[src/rtl/dd_pkg.sv]
// -----------------------------------------------------------------------------
// dd_pkg
//   Shared types and sizing helpers for the block-row scheduler (blk_sched).
//
//   state_e     : scheduler FSM states.
//   calc_nbv()  : number of block rows per frame, ceil(vp/kv).
//   calc_lvw()  : width of the line-in-row index, $clog2(kv).
//   calc_bvw()  : width of the block-row index, $clog2(vp/kv+1).
//   NBV/LVW/BVW : the same quantities for the default 1080-line, 10-line-row
//                 configuration. Parameterised instances size themselves
//                 through the helper functions instead.
// -----------------------------------------------------------------------------
package dd_pkg;

    typedef enum logic [1:0] {
        S_SYNC,    // waiting for the first vsync after reset
        S_VBLANK,  // vertical blanking, waiting for the first active pixel
        S_ACTIVE,  // counting active lines
        S_TAIL     // all active lines seen, waiting for the next vsync
    } state_e;

    localparam int DEF_VP = 1080;
    localparam int DEF_KV = 10;

    function automatic int calc_nbv(input int vp, input int kv);
        return (vp + kv - 1) / kv;
    endfunction

    // A one-line row would give a zero-width index; keep at least one bit.
    function automatic int calc_lvw(input int kv);
        return (kv > 1) ? $clog2(kv) : 1;
    endfunction

    function automatic int calc_bvw(input int vp, input int kv);
        return $clog2(vp / kv + 1);
    endfunction

    localparam int NBV = calc_nbv(DEF_VP, DEF_KV);
    localparam int LVW = calc_lvw(DEF_KV);
    localparam int BVW = calc_bvw(DEF_VP, DEF_KV);

endpackage

[src/rtl/blk_sched_if.sv]
// -----------------------------------------------------------------------------
// blk_sched_if
//   Signals exchanged between the scheduler and its surroundings: the video
//   timing inputs, the dark-mode request, the block buffer handshake
//   (rx_i in, freeze_o out) and the pixel-mux invert select.
//   Names carry the direction as seen from the scheduler.
//
//   modport master : environment side (drives timing/request/rx, sees outputs)
//   modport slave  : scheduler side
//
//   vs_i      vsync, active-high
//   hs_i      hsync, active-high
//   de_i      data enable
//   en_i      dark-mode request, sampled once per frame
//   rx_i      current block decision from the buffer (1 = bright block)
//   freeze_o  single-cycle bank-swap pulse to the buffer
//   dark_o    invert select for the current pixel (one cycle latency)
// -----------------------------------------------------------------------------
interface blk_sched_if;

    logic vs_i;
    logic hs_i;
    logic de_i;
    logic en_i;
    logic rx_i;
    logic freeze_o;
    logic dark_o;

    modport master (
        output vs_i, hs_i, de_i, en_i, rx_i,
        input  freeze_o, dark_o
    );

    modport slave (
        input  vs_i, hs_i, de_i, en_i, rx_i,
        output freeze_o, dark_o
    );

endinterface

[src/rtl/edge_det.sv]
// -----------------------------------------------------------------------------
// edge_det
//   N-bit registered copy of d_i with one edge strobe per bit. Bit i strobes
//   on a falling edge when FALL[i] is set, otherwise on a rising edge. The
//   strobe is combinational from d_i and valid in the cycle the new level is
//   first seen.
//
//   clk_i   clock
//   rst_i   synchronous active-high reset (history cleared to 0)
//   d_i     level inputs
//   edge_o  per-bit edge strobes
// -----------------------------------------------------------------------------
module edge_det #(
    parameter int           N    = 1,
    parameter logic [N-1:0] FALL = '0
) (
    input  logic         clk_i,
    input  logic         rst_i,
    input  logic [N-1:0] d_i,
    output logic [N-1:0] edge_o
);

    logic [N-1:0] prev_q;
    logic [N-1:0] prev_d;

    always_comb begin
        prev_d = d_i;
    end

    // NOTE: state registers use non-blocking assignment so every flop samples
    // pre-edge values regardless of process ordering.
    always_ff @(posedge clk_i) begin
        if (rst_i) begin
            prev_q <= '0;
        end else begin
            prev_q <= prev_d;
        end
    end

    assign edge_o = (d_i & ~prev_q & ~FALL) | (~d_i & prev_q & FALL);

endmodule

[src/rtl/blk_sched.sv]
// -----------------------------------------------------------------------------
// blk_sched
//   Vertical sequencer for the per-block luminance buffer. Counts lines inside
//   each block row of KV lines, raises a bank-swap request when a row (or the
//   partial last row) completes, and issues it as a one-cycle freeze aligned
//   to the following hsync rising edge. Latches the dark-mode request once per
//   frame and gates the buffer's block decision into the pixel-path select.
//
//   Parameters
//     VP   active lines per frame
//     KV   lines per block row
//     FCW  width of the completed-frame counter
//
//   Ports
//     clk_i        pixel clock
//     rst_i        synchronous active-high reset
//     bus          timing / buffer / pixel-mux signals (blk_sched_if.slave)
//     lv_o         line index within the current block row
//     bv_o         block-row index, saturates at ceil(VP/KV)
//     frame_cnt_o  completed-frame count, wraps modulo 2^FCW
//     err_o        sticky overrun flag (short frame or extra active line)
// -----------------------------------------------------------------------------
module blk_sched
    import dd_pkg::*;
#(
    parameter int VP  = 1080,
    parameter int KV  = 10,
    parameter int FCW = 16
) (
    input  logic                        clk_i,
    input  logic                        rst_i,
    blk_sched_if.slave                  bus,
    output logic [calc_lvw(KV)-1:0]     lv_o,
    output logic [calc_bvw(VP, KV)-1:0] bv_o,
    output logic [FCW-1:0]              frame_cnt_o,
    output logic                        err_o
);

    localparam int LVW = calc_lvw(KV);
    localparam int BVW = calc_bvw(VP, KV);
    localparam int NBV = calc_nbv(VP, KV);

    localparam logic [LVW-1:0] LV_LAST   = LVW'(KV - 1);
    localparam logic [BVW-1:0] BV_MAX    = BVW'(NBV);
    localparam logic [31:0]    LINE_LAST = 32'(VP - 1);

    // -------------------------------------------------------------------------
    // Edge strobes: bit 0 vsync rise, bit 1 hsync rise, bit 2 data-enable fall
    // (end of an active line).
    // -------------------------------------------------------------------------
    logic [2:0] edges;
    logic       vs_rise;
    logic       hs_rise;
    logic       line_end;

    edge_det #(
        .N    (3),
        .FALL (3'b100)
    ) u_edge (
        .clk_i  (clk_i),
        .rst_i  (rst_i),
        .d_i    ({bus.de_i, bus.hs_i, bus.vs_i}),
        .edge_o (edges)
    );

    assign vs_rise  = edges[0];
    assign hs_rise  = edges[1];
    assign line_end = edges[2];

    // -------------------------------------------------------------------------
    // State
    // -------------------------------------------------------------------------
    state_e         state_q,     state_d;
    logic [LVW-1:0] lv_q,        lv_d;
    logic [BVW-1:0] bv_q,        bv_d;
    logic [FCW-1:0] frame_cnt_q, frame_cnt_d;
    logic           en_q,        en_d;
    logic           pend_q,      pend_d;
    logic           freeze_q,    freeze_d;
    logic           dark_q,      dark_d;
    logic           err_q,       err_d;

    logic           new_frame;
    logic [31:0]    line_idx;

    // Absolute index of the line currently being completed.
    assign line_idx = 32'(bv_q) * 32'(KV) + 32'(lv_q);

    // -------------------------------------------------------------------------
    // Next-state and output logic
    // -------------------------------------------------------------------------
    always_comb begin
        // NOTE: every signal written here is given a default first so no
        // path through the case statement can infer a latch.
        state_d     = state_q;
        lv_d        = lv_q;
        bv_d        = bv_q;
        frame_cnt_d = frame_cnt_q;
        en_d        = en_q;
        err_d       = err_q;
        new_frame   = 1'b0;

        // An hs_rise consumes the pending swap request. Requests raised below
        // in the same cycle are OR-ed back in and so wait for the next hs_rise,
        // keeping the bank swap on a line boundary.
        pend_d   = pend_q & ~hs_rise;
        freeze_d = pend_q & hs_rise & (state_q != S_SYNC);

        // First pixel of a frame is still seen in S_VBLANK and stays un-inverted.
        dark_d   = en_q & bus.de_i & ~bus.rx_i & (state_q == S_ACTIVE);

        unique case (state_q)
            S_SYNC: begin
                if (vs_rise) begin
                    new_frame = 1'b1;
                    state_d   = S_VBLANK;
                end
            end

            S_VBLANK: begin
                if (vs_rise) begin
                    new_frame = 1'b1;
                end
                if (bus.de_i) begin
                    state_d = S_ACTIVE;
                end
            end

            S_ACTIVE: begin
                if (vs_rise) begin
                    // Short frame: close it out as if the tail had been seen and
                    // flush a partially filled row (including one that a
                    // coincident line end would have completed).
                    err_d       = 1'b1;
                    frame_cnt_d = frame_cnt_q + FCW'(1);
                    new_frame   = 1'b1;
                    state_d     = S_VBLANK;
                    if ((lv_q != '0) || line_end) begin
                        pend_d = 1'b1;
                    end
                end else if (line_end) begin
                    if (lv_q == LV_LAST) begin
                        lv_d   = '0;
                        bv_d   = (bv_q == BV_MAX) ? bv_q : bv_q + BVW'(1);
                        pend_d = 1'b1;
                    end else begin
                        lv_d = lv_q + LVW'(1);
                    end
                    // Last active line: a full row already requested its swap
                    // above, a partial row is flushed here.
                    if (line_idx == LINE_LAST) begin
                        state_d = S_TAIL;
                        pend_d  = 1'b1;
                    end
                end
            end

            S_TAIL: begin
                if (vs_rise) begin
                    frame_cnt_d = frame_cnt_q + FCW'(1);
                    new_frame   = 1'b1;
                    state_d     = S_VBLANK;
                end else if (line_end) begin
                    // More active lines than the frame geometry allows.
                    err_d = 1'b1;
                end
            end
        endcase

        // Frame start: the dark-mode request is sampled only here, so mid-frame
        // changes wait for the next vsync.
        if (new_frame) begin
            en_d = bus.en_i;
            lv_d = '0;
            bv_d = '0;
        end
    end

    // -------------------------------------------------------------------------
    // Registers
    // -------------------------------------------------------------------------
    always_ff @(posedge clk_i) begin
        if (rst_i) begin
            state_q     <= S_SYNC;
            lv_q        <= '0;
            bv_q        <= '0;
            frame_cnt_q <= '0;
            en_q        <= 1'b0;
            pend_q      <= 1'b0;
            freeze_q    <= 1'b0;
            dark_q      <= 1'b0;
            err_q       <= 1'b0;
        end else begin
            state_q     <= state_d;
            lv_q        <= lv_d;
            bv_q        <= bv_d;
            frame_cnt_q <= frame_cnt_d;
            en_q        <= en_d;
            pend_q      <= pend_d;
            freeze_q    <= freeze_d;
            dark_q      <= dark_d;
            err_q       <= err_d;
        end
    end

    assign bus.freeze_o = freeze_q;
    assign bus.dark_o   = dark_q;
    assign lv_o         = lv_q;
    assign bv_o         = bv_q;
    assign frame_cnt_o  = frame_cnt_q;
    assign err_o        = err_q;

endmodule

[src/flat_wrapper.sv]
// flat-port wrapper written by rule: the top's interface ports become plain ports
module blk_sched_flat import dd_pkg::*;
#(
    parameter int VP  = 1080,
    parameter int KV  = 10,
    parameter int FCW = 16
)
  (clk_i, rst_i, lv_o, bv_o, frame_cnt_o, err_o, bus_vs_i, bus_hs_i, bus_de_i, bus_en_i, bus_rx_i, bus_freeze_o, bus_dark_o);
  blk_sched_if bus_i ();
  input  logic clk_i;
  input  logic rst_i;
  output logic [calc_lvw(KV)-1:0] lv_o;
  output logic [calc_bvw(VP, KV)-1:0] bv_o;
  output logic [FCW-1:0] frame_cnt_o;
  output logic err_o;
  input wire logic [$bits(bus_i.vs_i)-1:0] bus_vs_i;
  input wire logic [$bits(bus_i.hs_i)-1:0] bus_hs_i;
  input wire logic [$bits(bus_i.de_i)-1:0] bus_de_i;
  input wire logic [$bits(bus_i.en_i)-1:0] bus_en_i;
  input wire logic [$bits(bus_i.rx_i)-1:0] bus_rx_i;
  output wire logic [$bits(bus_i.freeze_o)-1:0] bus_freeze_o;
  output wire logic [$bits(bus_i.dark_o)-1:0] bus_dark_o;
  assign bus_i.vs_i = bus_vs_i;
  assign bus_i.hs_i = bus_hs_i;
  assign bus_i.de_i = bus_de_i;
  assign bus_i.en_i = bus_en_i;
  assign bus_i.rx_i = bus_rx_i;
  assign bus_freeze_o = bus_i.freeze_o;
  assign bus_dark_o = bus_i.dark_o;
  blk_sched #(.VP(VP), .KV(KV), .FCW(FCW)) u_core (.clk_i(clk_i), .rst_i(rst_i), .bus(bus_i), .lv_o(lv_o), .bv_o(bv_o), .frame_cnt_o(frame_cnt_o), .err_o(err_o));
endmodule
[config.mk]
export PLATFORM = ihp-sg13g2
export DESIGN_NAME = blk_sched_flat
export DESIGN_NICKNAME = d
export VERILOG_FILES = /design/src/rtl/dd_pkg.sv /design/src/rtl/blk_sched_if.sv /design/src/rtl/edge_det.sv /design/src/rtl/blk_sched.sv /design/src/flat_wrapper.sv
export SDC_FILE = /design/constraint.sdc
export NUM_CORES = 1
export LEC_CHECK = 0
export BUFFER_PORTS_ARGS = -buffer_cell sg13g2_buf_2
export CORE_MARGIN = 20
export CORE_UTILIZATION = 50
export DETAILED_ROUTE_END_ITERATION = 7
export GPL_TIMING_DRIVEN = 0
export PLACE_DENSITY = 0.73
export RECOVER_POWER = 50
export SLEW_MARGIN = 20
export SYNTH_ARGS = -nofsm -noshare
export SYNTH_HDL_FRONTEND = slang
export SYNTH_HIERARCHICAL = 1
export SYNTH_SLANG_ARGS = --single-unit
[constraint.sdc]
create_clock -name clk_i -period 1.6 [get_ports clk_i]
set_clock_uncertainty 0.15 [all_clocks]
set_input_delay 0.08 -clock clk_i [delete_from_list [all_inputs] [get_ports clk_i]]
set_output_delay 0.08 -clock clk_i [all_outputs]
set_load 0.05 [all_outputs]
# --- Word-level counts from Yosys, hierarchy flattened ---
# Index checks and enable logic that the tools add are counted.
word_totals:
  wordCells: 76
  output_inout_bits: 30
  reg_bits: 37
op_classes:
  reduce_logical: 14
  n_eq_ne: 13
  n_bitwise: 15
  n_mul: 1
  addsub: 4
  muxes: 19
ops:
  columns: ["cell", "n"]
  rows:
  - ["$eq 32x11->1 const B", 1]
  - ["$add 16x1->16 const B", 1]
  - ["$add 11x4->12", 1]
  - ["$mux 1", 11]
  - ["$mul 7x3->10 const B", 1]
  - ["$mux 2", 5]
  - ["$reduce_and 4->1", 2]
  - ["$add 7x1->7 const B", 1]
  - ["$eq 7x7->1 const B", 1]
  - ["$and 1x1->1", 6]
  - ["$ne 2x1->1 const B", 3]
  - ["$pmux 2 s3", 1]
  - ["$reduce_or 2->1", 3]
  - ["$reduce_and 5->1", 1]
  - ["$add 4x1->4 const B", 1]
  - ["$eq 2x2->1 const B", 2]
  - ["$eq 4x4->1 const B", 1]
  - ["$mux 4", 1]
  - ["$ne 2x2->1 const B", 2]
  - ["$not 1->1", 4]
  - ["$reduce_bool 2->1", 2]
  - ["$reduce_bool 4->1", 1]
  - ["$reduce_or 4->1", 1]
  - ["$and 3x3->3", 1]
  - ["other kinds (12)", 12]

# --- Longest topological paths before layout ---
# Gate-level depths: netlist (run 1).
depth:
  word_depth: 10
  mapped_depth: 7

# --- Hierarchy ---
# Netlist (run 1), hierarchy kept.
modules_own_cells:
  columns: ["mod", "cells_each", "area_per_inst_um2", "instances"]
  rows:
  - ["blk_sched", 234, 3548.9, 1]
  - ["edge_det", 10, 208.7, 1]

# --- Least setup slack after synthesis (run 1) ---
# OpenSTA, ideal clock, no wires.
synth_path:
  kind: "register to register"
  start: "register u_core.frame_cnt_q[4], in the netlist u_core/frame_cnt_o[4]"
  end: "register u_core.frame_cnt_q[14], in the netlist u_core/frame_cnt_o[14]"
  path_buffers: 0
  required_ns: 1.333
  period_less_slack_ns: 1.450
  setup_ns: 0.117
  path_slack_ns: 0.150
  path_stages_with_launch: 6
  arrival_time_ns: 1.183
  path_cell_list: "dfrbpq_1 > nand4_1 > nor4_2 > nand4_1 > nor3_1 > a21o_1"
synth_between:
  elab_chain_cells: 1
synth_rtl:
  columns: ["item", "line_no", "rtl"]
  rows:
  - ["start, declared", "blk_sched.sv:76", "logic [FCW-1:0] frame_cnt_q, frame_cnt_d;"]
  - ["start signal, assigned", "blk_sched.sv:197", "frame_cnt_q <= frame_cnt_d;"]
  - ["$add 16x1->16", "blk_sched.sv:135, blk_sched.sv:160", null]
# No other way between the ends.
# A chain may end at the register's enable or synchronous reset.

# --- Worst setup path in the final report (run 1) ---
layout_path:
  start: "register u_core.state_q[1]"
  end: "register u_core.frame_cnt_q[14], in the netlist u_core/frame_cnt_o[14]"
layout_between:
  elab_chain_cells: 3
layout_rtl:
  columns: ["item", "line_no", "rtl"]
  rows:
  - ["start, declared", "blk_sched.sv:73", "state_e state_q, state_d;"]
  - ["start signal, assigned", "blk_sched.sv:194", "state_q <= state_d;"]
  - ["$eq 2x2->1", "blk_sched.sv:112", "unique case (state_q)"]
  - ["$reduce_or 2->1 (no source line) (*)", null, null]
  - ["$reduce_and 2->1 (no source line) (*)", null, null]
# Mark *: on every way between the ends. The rest lies on a longest branch, timed or not.

==> results.ini, run 1 <==
[floorplan]
fp-row-count = 22
n_tap_cell = 0
pin_count = 37
fp.dieW_microns = 126.7
start_util_pct = 52.30
die_h_microns = 126.7
dieArea_sq_um = 16050
core_sq_um = 7185

[global_routing]
grt_start_max_net_pins = 9
grt_pass1_wl_mm = 11.20
grt_overflow_total = 0
antenna_found_initial = 0
grt_pass1_vias = 1861
grt_usage_pct = 6.151

[clock_network]
cts_tree = done
htree_levels = 3
clk_latency_ps = 230
clk_path_buf_depth = 2
path_clk_slew_ps = 40
clockRootBuffer = buf_4
cts_sinks = 37
numCtsBuffers = 9

[detailed_routing]
ant_nets = 0
drt_iter0_drc = 96
avgRoutedWirePerCell_microns = 19.99
drc_errors = 0
wl_mm = 6.936
viasPerCell = 5.317
vias = 1845
first_pass_iters = 4

[final_layout]
ff_latch_area_sq_um = 1813
drive_above_1_share_pct = 6.052
diodes = 0
multiInputGateArea_sq_um = 1774
utilization_pct = 64.92
fillers = 389
area_growth_pct = 24.14
fin_nets = 353

[yosys]
synth.cell_area_sq_um = 3758
ys_warn_count = 5
synthCells = 244
ys.flop_type = dfrbpq_1
synth_cell_types = 28
avgSynthCellArea_sq_um = 15.40
synth-seq-area-share_pct = 48.24
yosys_register_bits = 37

[timing]
finalHoldViolCount = 0
setup_viol = 0
worst_pin_slew_ps = 261.6
timing.final.crit_period_ps = 1511
rsz0062_at_grt = true
drv_fanout = 0
fin_crit_sh_pct = 94.46
slew_headroom_pct = 89.57
setup_ws_ps = 88.63
fmax_ghz = 0.6617
setup_tns_ps = 0
drv_slew = 0

[min_path]
min_path_type = in -> reg

[worst_setup_path]
path_max_fanout = 8
path_class = reg -> reg
arrival_ps = 1470
startpoint_type = register
end_kind = register
crit_required_ps = 1560

[flow_run]
drv_cap = 0

[pwr]
leakage_uw = 0.1716
p_per_area_nw_per_um2 = 374.1
ir_drop_mv = 3.787
report.power.total_uw = 1745

[placed_design]
dp_slack_ps = 60.48
io_buffers = 36
gp_congestion = 0.4705
dp_hpwl_mm = 5.279

[status]
outcome = complete, no violations

==> what timing repair did <==
item,CTS,global route
hold endpoints to repair,7,0
resized for setup,0,3
hold buffers,7,0
setup buffers,0,1
setup endpoints to repair,0,4
==> cell usage after synthesis (8+ instances only) <==
cell | number | area [sq um]
nor2_1 | 42 | 304.8
dfrbpq_1 | 37 | 1813
xnor2_1 | 15 | 217.7
inv_1 | 13 | 70.76
nand2_1 | 13 | 94.35
buf_1 | 12 | 87.09
nor2b_1 | 12 | 108.9
nor3_1 | 12 | 108.9
o21ai_1 | 11 | 99.79
a21oi_1 | 10 | 90.72
nand2b_1 | 10 | 90.72
xor2_1 | 9 | 130.6
nand4_1 | 8 | 87.09
==> worst max-delay path, stage by stage, from the launching register on <==
cell	delay, ps
dfrbpq_1	180
buf_1	160
nand4_1	150
buf_4	120
nor4_2	220
nand4_1	200
nor3_1	110
a21o_1	90
==> cell families after synthesis <==
kind of cell,share of synthesized area [%]
multiplexers,0.4829
AND/OR/NAND/NOR,28.25
AO/OA/AOI/OAI,8.544
buffers and inverters,4.829
XOR/XNOR,9.271
flip-flops,48.24
other,0.3863
==> where the power goes <==
part	switching (uW)	internal [uW]
sequential	1.77	1250
clock	214	212
combinational	36.6	26.6
==> metrics by stage <==
stage,hold slack [ps],instances,cell area [sq um]
4_1_cts,34.64,346,4687
5_1_grt,82.63,347,4665
3_5_place_dp,69.09,327,4425
2_1_floorplan,-17.22,279,4012
6_report,57.47,347,4665
3_3_place_gp,68.74,315,4338
==> flip-flops by register name, indices dropped and copies added (netlist names) <==
name,count
u_core/frame_cnt_o,16
u_core/pend_q,1
u_core/bus.freeze_o,1
u_core/err_o,1
u_core/bus.dark_o,1
u_core/bv_o,7
u_core/en_q,1
u_core/u_edge/prev_q,3
u_core/state_q,2
u_core/lv_o,4
==> metal layers <==
metal	vias to the layer above	global-route usage, %	wire (microns)
Metal5	-	0	0
Metal4	0	0	69
Metal3	18	9.172	3031
Metal2	813	16.36	3835
Metal1	1014	-	-
==> path summary, 6_finish.rpt <==
check / from / end / slack, ps / depth (start not counted)
hold reg to reg: u_core/pend_q / u_core/bus.freeze_o / 120 / 2
setup / recovery: u_core/state_q[1] / u_core/frame_cnt_o[14] / 90 / 7
hold / removal: bus_de_i / u_core/lv_o[0] / 60 / 5
setup reg to reg: u_core/state_q[1] / u_core/frame_cnt_o[14] / 90 / 7
==> cell type report <==
type	count	area share [%]
flip-flops and latches	37	38.86
multi-input cells	178	38.04
repair buffers	56	10.31
tie cells	37	5.757
clock buffers	9	2.800
plain buffers	14	2.373
inverters	13	1.517
clock inverters	3	0.3501
==> layout by cell type (no fill, tap or decap), types with 8 or more instances in the layout <==
cell	Yosys	final
nand2b_1	10	10
xor2_1	9	9
xnor2_1	15	15
nor2_1	42	42
inv_1	13	16
o21ai_1	11	11
dfrbpq_1	37	37
tiehi	2	37
nor2b_1	12	11
nor3_1	12	12
nand2_1	13	13
a21oi_1	10	10
buf_1	12	55
buf_4	1	10
nand4_1	8	8
Power figures use the tool's default switching activity.
==> run 2, diff against run 1 <==
Settings changed: CORE_UTILIZATION 50 to 25, PLACE_DENSITY 0.73 to 0.42, REMOVE_ABC_BUFFERS set to 1.
==> run 2 against run 1 <==
Routed wire length is 9.1% higher. Critical path depth increased by 2. Sequential share of layout area is essentially flat. Count of clock-buffer cells in the layout did not move. Setup slack lost 17 ps. Utilization fell by 32 points. Critical path type unchanged. Largest cell class unchanged. Largest power group unchanged.
==> results.ini, run 2 (synthesized netlist as in run 1, its figures left out) <==
[floorplan]
pin_count = 37
core_sq_um = 14340
n_tap_cell = 0
die_h_microns = 162.6
fp.dieW_microns = 162.6
dieArea_sq_um = 26440
fp-row-count = 31
start_util_pct = 26.20

[pwr]
report.power.total_uw = 1754
p_per_area_nw_per_um2 = 376.5
leakage_uw = 0.6089
ir_drop_mv = 4.398

[detailed_routing]
ant_nets = 0
viasPerCell = 5.273
wl_metal4_microns = 129
drc_errors = 0
avgRoutedWirePerCell_microns = 21.75
wl_metal3_mm = 3.339
wl_mm = 7.568
top_layer = Metal4
first_pass_iters = 4
drt-metal2-wl_mm = 4.099
vias = 1835
drt_iter0_drc = 74

[worst_setup_path]
reg2reg_to = u_core/frame_cnt_o[15]
end_kind = register
r2r_cells = 9
arrival_ps = 1480
cpMaxStageDelayCell = dfrbpq_1
rrSetupSlack_ps = 70
path_max_fanout = 8
cpPeakStageDelay_ps = 170
r2r_start = u_core/u_edge/prev_q[0]
crit_chain = nor2b_1 -> buf_4 -> nand4_1 -> buf_2 -> nor4_2 -> buf_2 -> nand4_1 -> xor2_1 -> nor2_1
path_class = reg -> reg
crit_required_ps = 1560
startpoint_type = register

[timing]
slew_headroom_pct = 89.06
timing.final.crit_period_ps = 1529
whs_ps = 10.41
finalHoldViolCount = 0
drv_slew = 0
drv_fanout = 0
rsz0062_at_grt = true
fin_crit_sh_pct = 95.54
worst_pin_slew_ps = 274.4
setup_viol = 0
fmax_ghz = 0.6542

[clock_network]
clk_latency_ps = 230
clk_path_buf_depth = 2
htree_levels = 3
numCtsBuffers = 9
cts_tree = done
clockRootBuffer = buf_4
path_clk_slew_ps = 40
cts_sinks = 37

[min_path]
hold_end = u_core/lv_o[0]
min_path_cells = 5
min_from = bus_de_i
min_path_type = in -> reg

[final_layout]
area_growth_pct = 24.00
fin_nets = 354
largest_reg_flops = 16
diodes = 0
final_cell_mix = buf_1, nor2_1, dfrbpq_1, tiehi, inv_1
fillers = 996
drive_above_1_share_pct = 7.471
final_common_cell = buf_1

[placed_design]
dp_hpwl_mm = 5.643
gp_congestion = 0.4770
io_buffers = 36

[global_routing]
grt_pass1_vias = 1825
grt_usage_pct = 4.035
antenna_found_initial = 0
grt_pass1_wl_mm = 11.87
grt_start_max_net_pins = 9
grt_overflow_total = 0

[flow_run]
drv_cap = 0

[status]
outcome = complete, no violations

## run 2: stage by stage
step	util [%]	setup TNS [ps]	instance area (sq um)	cells	setup WS, ps
final	32.49	0	4659	348	71.41
after global routing	32.49	-43.42	4659	348	-16.90
after CTS	32.51	-33.08	4663	345	-12.57
after detailed placement	30.64	-2359	4394	324	-328.7
after global placement	29.48	-5183	4228	301	-541.6
after floorplan	-	-170.6	3901	265	-78.40
## run 2: repair_timing
action                     4_1_cts  5_1_grt
gates cloned                     0        0
gates resized for setup          0        4
hold buffers                     6        0
setup buffers                    3        3
hold endpoints to repair         8        0
pin swaps                        2        1
setup endpoints to repair       16       13
## run 2: worst max-delay path, delay by kind of cell, from the launching register on
| kind | cells | cell delay, ps |
|---|---|---|
| buffers and inverters | 3 | 400 |
| DFF | 1 | 170 |
| xor gates and xnor gates | 1 | 130 |
| and+or+nand+nor | 5 | 550 |
## run 2: power by group
part / internal [uW] / switching [uW]
combinational: 26.8 / 36.5
clock: 212 / 223
sequential: 1250 / 1.66
total: 1490 / 261
## run 2: how the worst max path moves through the flow
stage | start | to | slack [ps] | cells past startpoint
6_report | u_core/u_edge/prev_q[0] | u_core/frame_cnt_o[15] | 70 | 9
5_1_grt | u_core/u_edge/prev_q[0] | u_core/frame_cnt_o[15] | -20 | 9
4_1_cts | u_core/u_edge/prev_q[0] | u_core/bv_o[5] | -10 | 8
3_5_place_dp | bus_vs_i | u_core/frame_cnt_o[15] | -330 | 8
3_3_place_gp | bus_vs_i | u_core/frame_cnt_o[15] | -540 | 7
2_1_floorplan | u_core/u_edge/prev_q[0] | u_core/frame_cnt_o[14] | -80 | 6
## run 2: routing by layer
metal   GRT usage [%]  up-vias
Metal5              0        -
Metal2          10.04      787
Metal3          6.497       27
Metal4        0.01734        0
Metal1              -     1021
## run 2: final cells by class
type | instances | area [sq um] | area share (%)
flip-flops and latches | 37 | 1813 | 38.90
clock buffers | 9 | 130.6 | 2.804
multi-input cells | 178 | 1760 | 37.77
repair buffers | 71 | 600.6 | 12.89
clock inverters | 3 | 16.33 | 0.3505
inverters | 13 | 70.76 | 1.519
tie cells | 37 | 268.5 | 5.763
==> run 3, diff against run 2 <==
Settings changed: BUFFER_PORTS_ARGS -buffer_cell sg13g2_buf_2 to -buffer_cell sg13g2_buf_4, PLACE_DENSITY 0.42 to 0.43.
Clock period 1.6 ns to 1.4 ns, I/O delays scaled along.
==> run 3 against run 2 <==
Die area stayed put. Combinational power grew 26%. Flip-flop and latch count unchanged. Setup slack got worse by 27 ps. Sequential share of layout area shrank 2.6 points. First-iteration DRC count fell by 28%. Utilization rose by 2.4 points. Critical path type unchanged. Design area grew 7.3%. Hold slack improved by 73 ps. Cell count is 2.9% higher. Via count rose by 4.1%.
==> results.ini, run 3 (synthesized netlist as in run 1, its figures left out) <==
[status]
outcome = complete, no violations

[min_path]
min_path_type = in -> reg
min_path_cells = 5

[worst_setup_path]
path_max_fanout = 5
r2r_start = u_core/u_edge/prev_q[2]
startpoint_type = register
r2r_cells = 8
crit_required_ps = 1360
reg2reg_to = u_core/bv_o[1]
rrSetupSlack_ps = 40
startpoint = u_core/u_edge/prev_q[2]
endpoint = u_core/bv_o[1]
path_class = reg -> reg
end_kind = register
arrival_ps = 1320

[timing]
slew_headroom_pct = 90.78
timing.final.crit_period_ps = 1356
drv_slew = 0
whs_ps = 83.10
fmax_ghz = 0.7375
finalHoldViolCount = 0
worst_pin_slew_ps = 231.2
rsz0062_at_grt = true
setup_viol = 0
fin_crit_sh_pct = 96.85
drv_fanout = 0

[final_layout]
final_common_cell = nor2_1
drive_above_1_share_pct = 14.53
area_growth_pct = 33.08
utilization_pct = 34.86
ff_latch_area_sq_um = 1814
fin_nets = 364
largest_reg_flops = 16
fillers = 963
multiInputGateArea_sq_um = 1807
diodes = 0
final_cell_mix = nor2_1, buf_1, tiehi

[detailed_routing]
drc_errors = 0
first_pass_iters = 4
wl_mm = 7.798
ant_nets = 0
drt_iter0_drc = 53
avgRoutedWirePerCell_microns = 21.78
viasPerCell = 5.335
vias = 1910

[flow_run]
drv_cap = 0

[global_routing]
grt_overflow_total = 0
grt_pass1_vias = 1934
grt_pass1_wl_mm = 12.20
grt_start_max_net_pins = 9
antenna_found_initial = 0
grt_usage_pct = 4.122

[clock_network]
cts_sinks = 37
cts_tree = done
clk_path_buf_depth = 2
clk_latency_ps = 230
clockRootBuffer = buf_4
path_clk_slew_ps = 40
htree_levels = 3
numCtsBuffers = 9

[placed_design]
dp_hpwl_mm = 5.705
io_buffers = 36
gp_congestion = 0.4770

[floorplan]
dieArea_sq_um = 26440
start_util_pct = 26.20
fp.dieW_microns = 162.6
core_sq_um = 14340
n_tap_cell = 0
pin_count = 37
fp-row-count = 31
die_h_microns = 162.6

[pwr]
p_per_area_nw_per_um2 = 403.8
ir_drop_mv = 3.168
leakage_uw = 0.5991

==> run 3: changes by cell type in the layout (fill, tap and decap cells not counted), sizes merged <==
cell / previous run / this run
dlygate4sd3: 6 / 8
buf: 74 / 80
dlygate4sd2: 0 / 2
==> run 3: through the flow <==
step / cell area (sq um) / setup WS, ps / std cells / TNS (ps) / total power (uW)
after floorplan: 3901 / -278.4 / 265 / -1669 / 1486
after global routing: 5000 / -77.28 / 358 / -171.6 / 2095
after CTS: 4993 / -11.66 / 356 / -11.66 / 2047
after detailed placement: 4590 / -527.3 / 324 / -6386 / 1518
final: 5000 / 44.09 / 358 / 0 / 2019
after global placement: 4424 / -755.7 / 301 / -9647 / 1512
==> run 3: worst min-delay path by stage <==
stage / from / endpoint / slack [ps]
floorplan: rst_i / u_core/en_q / -30
global placement: bus_vs_i / u_core/u_edge/prev_q[0] / 80
detailed placement: bus_vs_i / u_core/u_edge/prev_q[0] / 80
CTS: bus_de_i / u_core/state_q[0] / 70
global route: bus_de_i / u_core/state_q[0] / 90
finish: bus_vs_i / u_core/en_q / 80
==> run 3: power breakdown <==
| group | total (uW) | switching [uW] | internal, uW |
|---|---|---|---|
| Clock | 504 | 261 | 242 |
| Sequential | 1440 | 2.21 | 1430 |
| Combinational | 79.5 | 43.6 | 35.8 |
| Total | 2020 | 307 | 1710 |
==> run 3: critical path: stages, from the launching register on <==
cell and delay, ps:
dfrbpq_1 180, nor2b_2 130, and3_1 150, nand4_1 180, buf_2 160, buf_8 90, nor2_1 60, xnor2_1 100
nor2_1 40
==> run 3: timing repair <==
action                                  4_1_cts  5_1_grt
hold buffers                                  8        0
pin swaps                                     7       11
setup buffers                                12        6
endpoints found under the hold margin         9        0
endpoints found under the setup margin       22       13
resized for setup                             8       12
==> run 3: layer usage <==
metal	wire length [microns]	track usage, %
Metal5	0	0
Metal4	38	0
Metal3	3499	6.616
Metal2	4259	10.30
==> run 3: layout make-up <==
class                      instances  share of cell area [%]
clock inverter                     3                  0.3266
tie                               37                   5.370
sequential                        37                   36.28
inverter                          13                   1.415
clock buffer                       9                   2.612
timing repair buffer              81                   17.85
multi-input combinational        178                   36.14
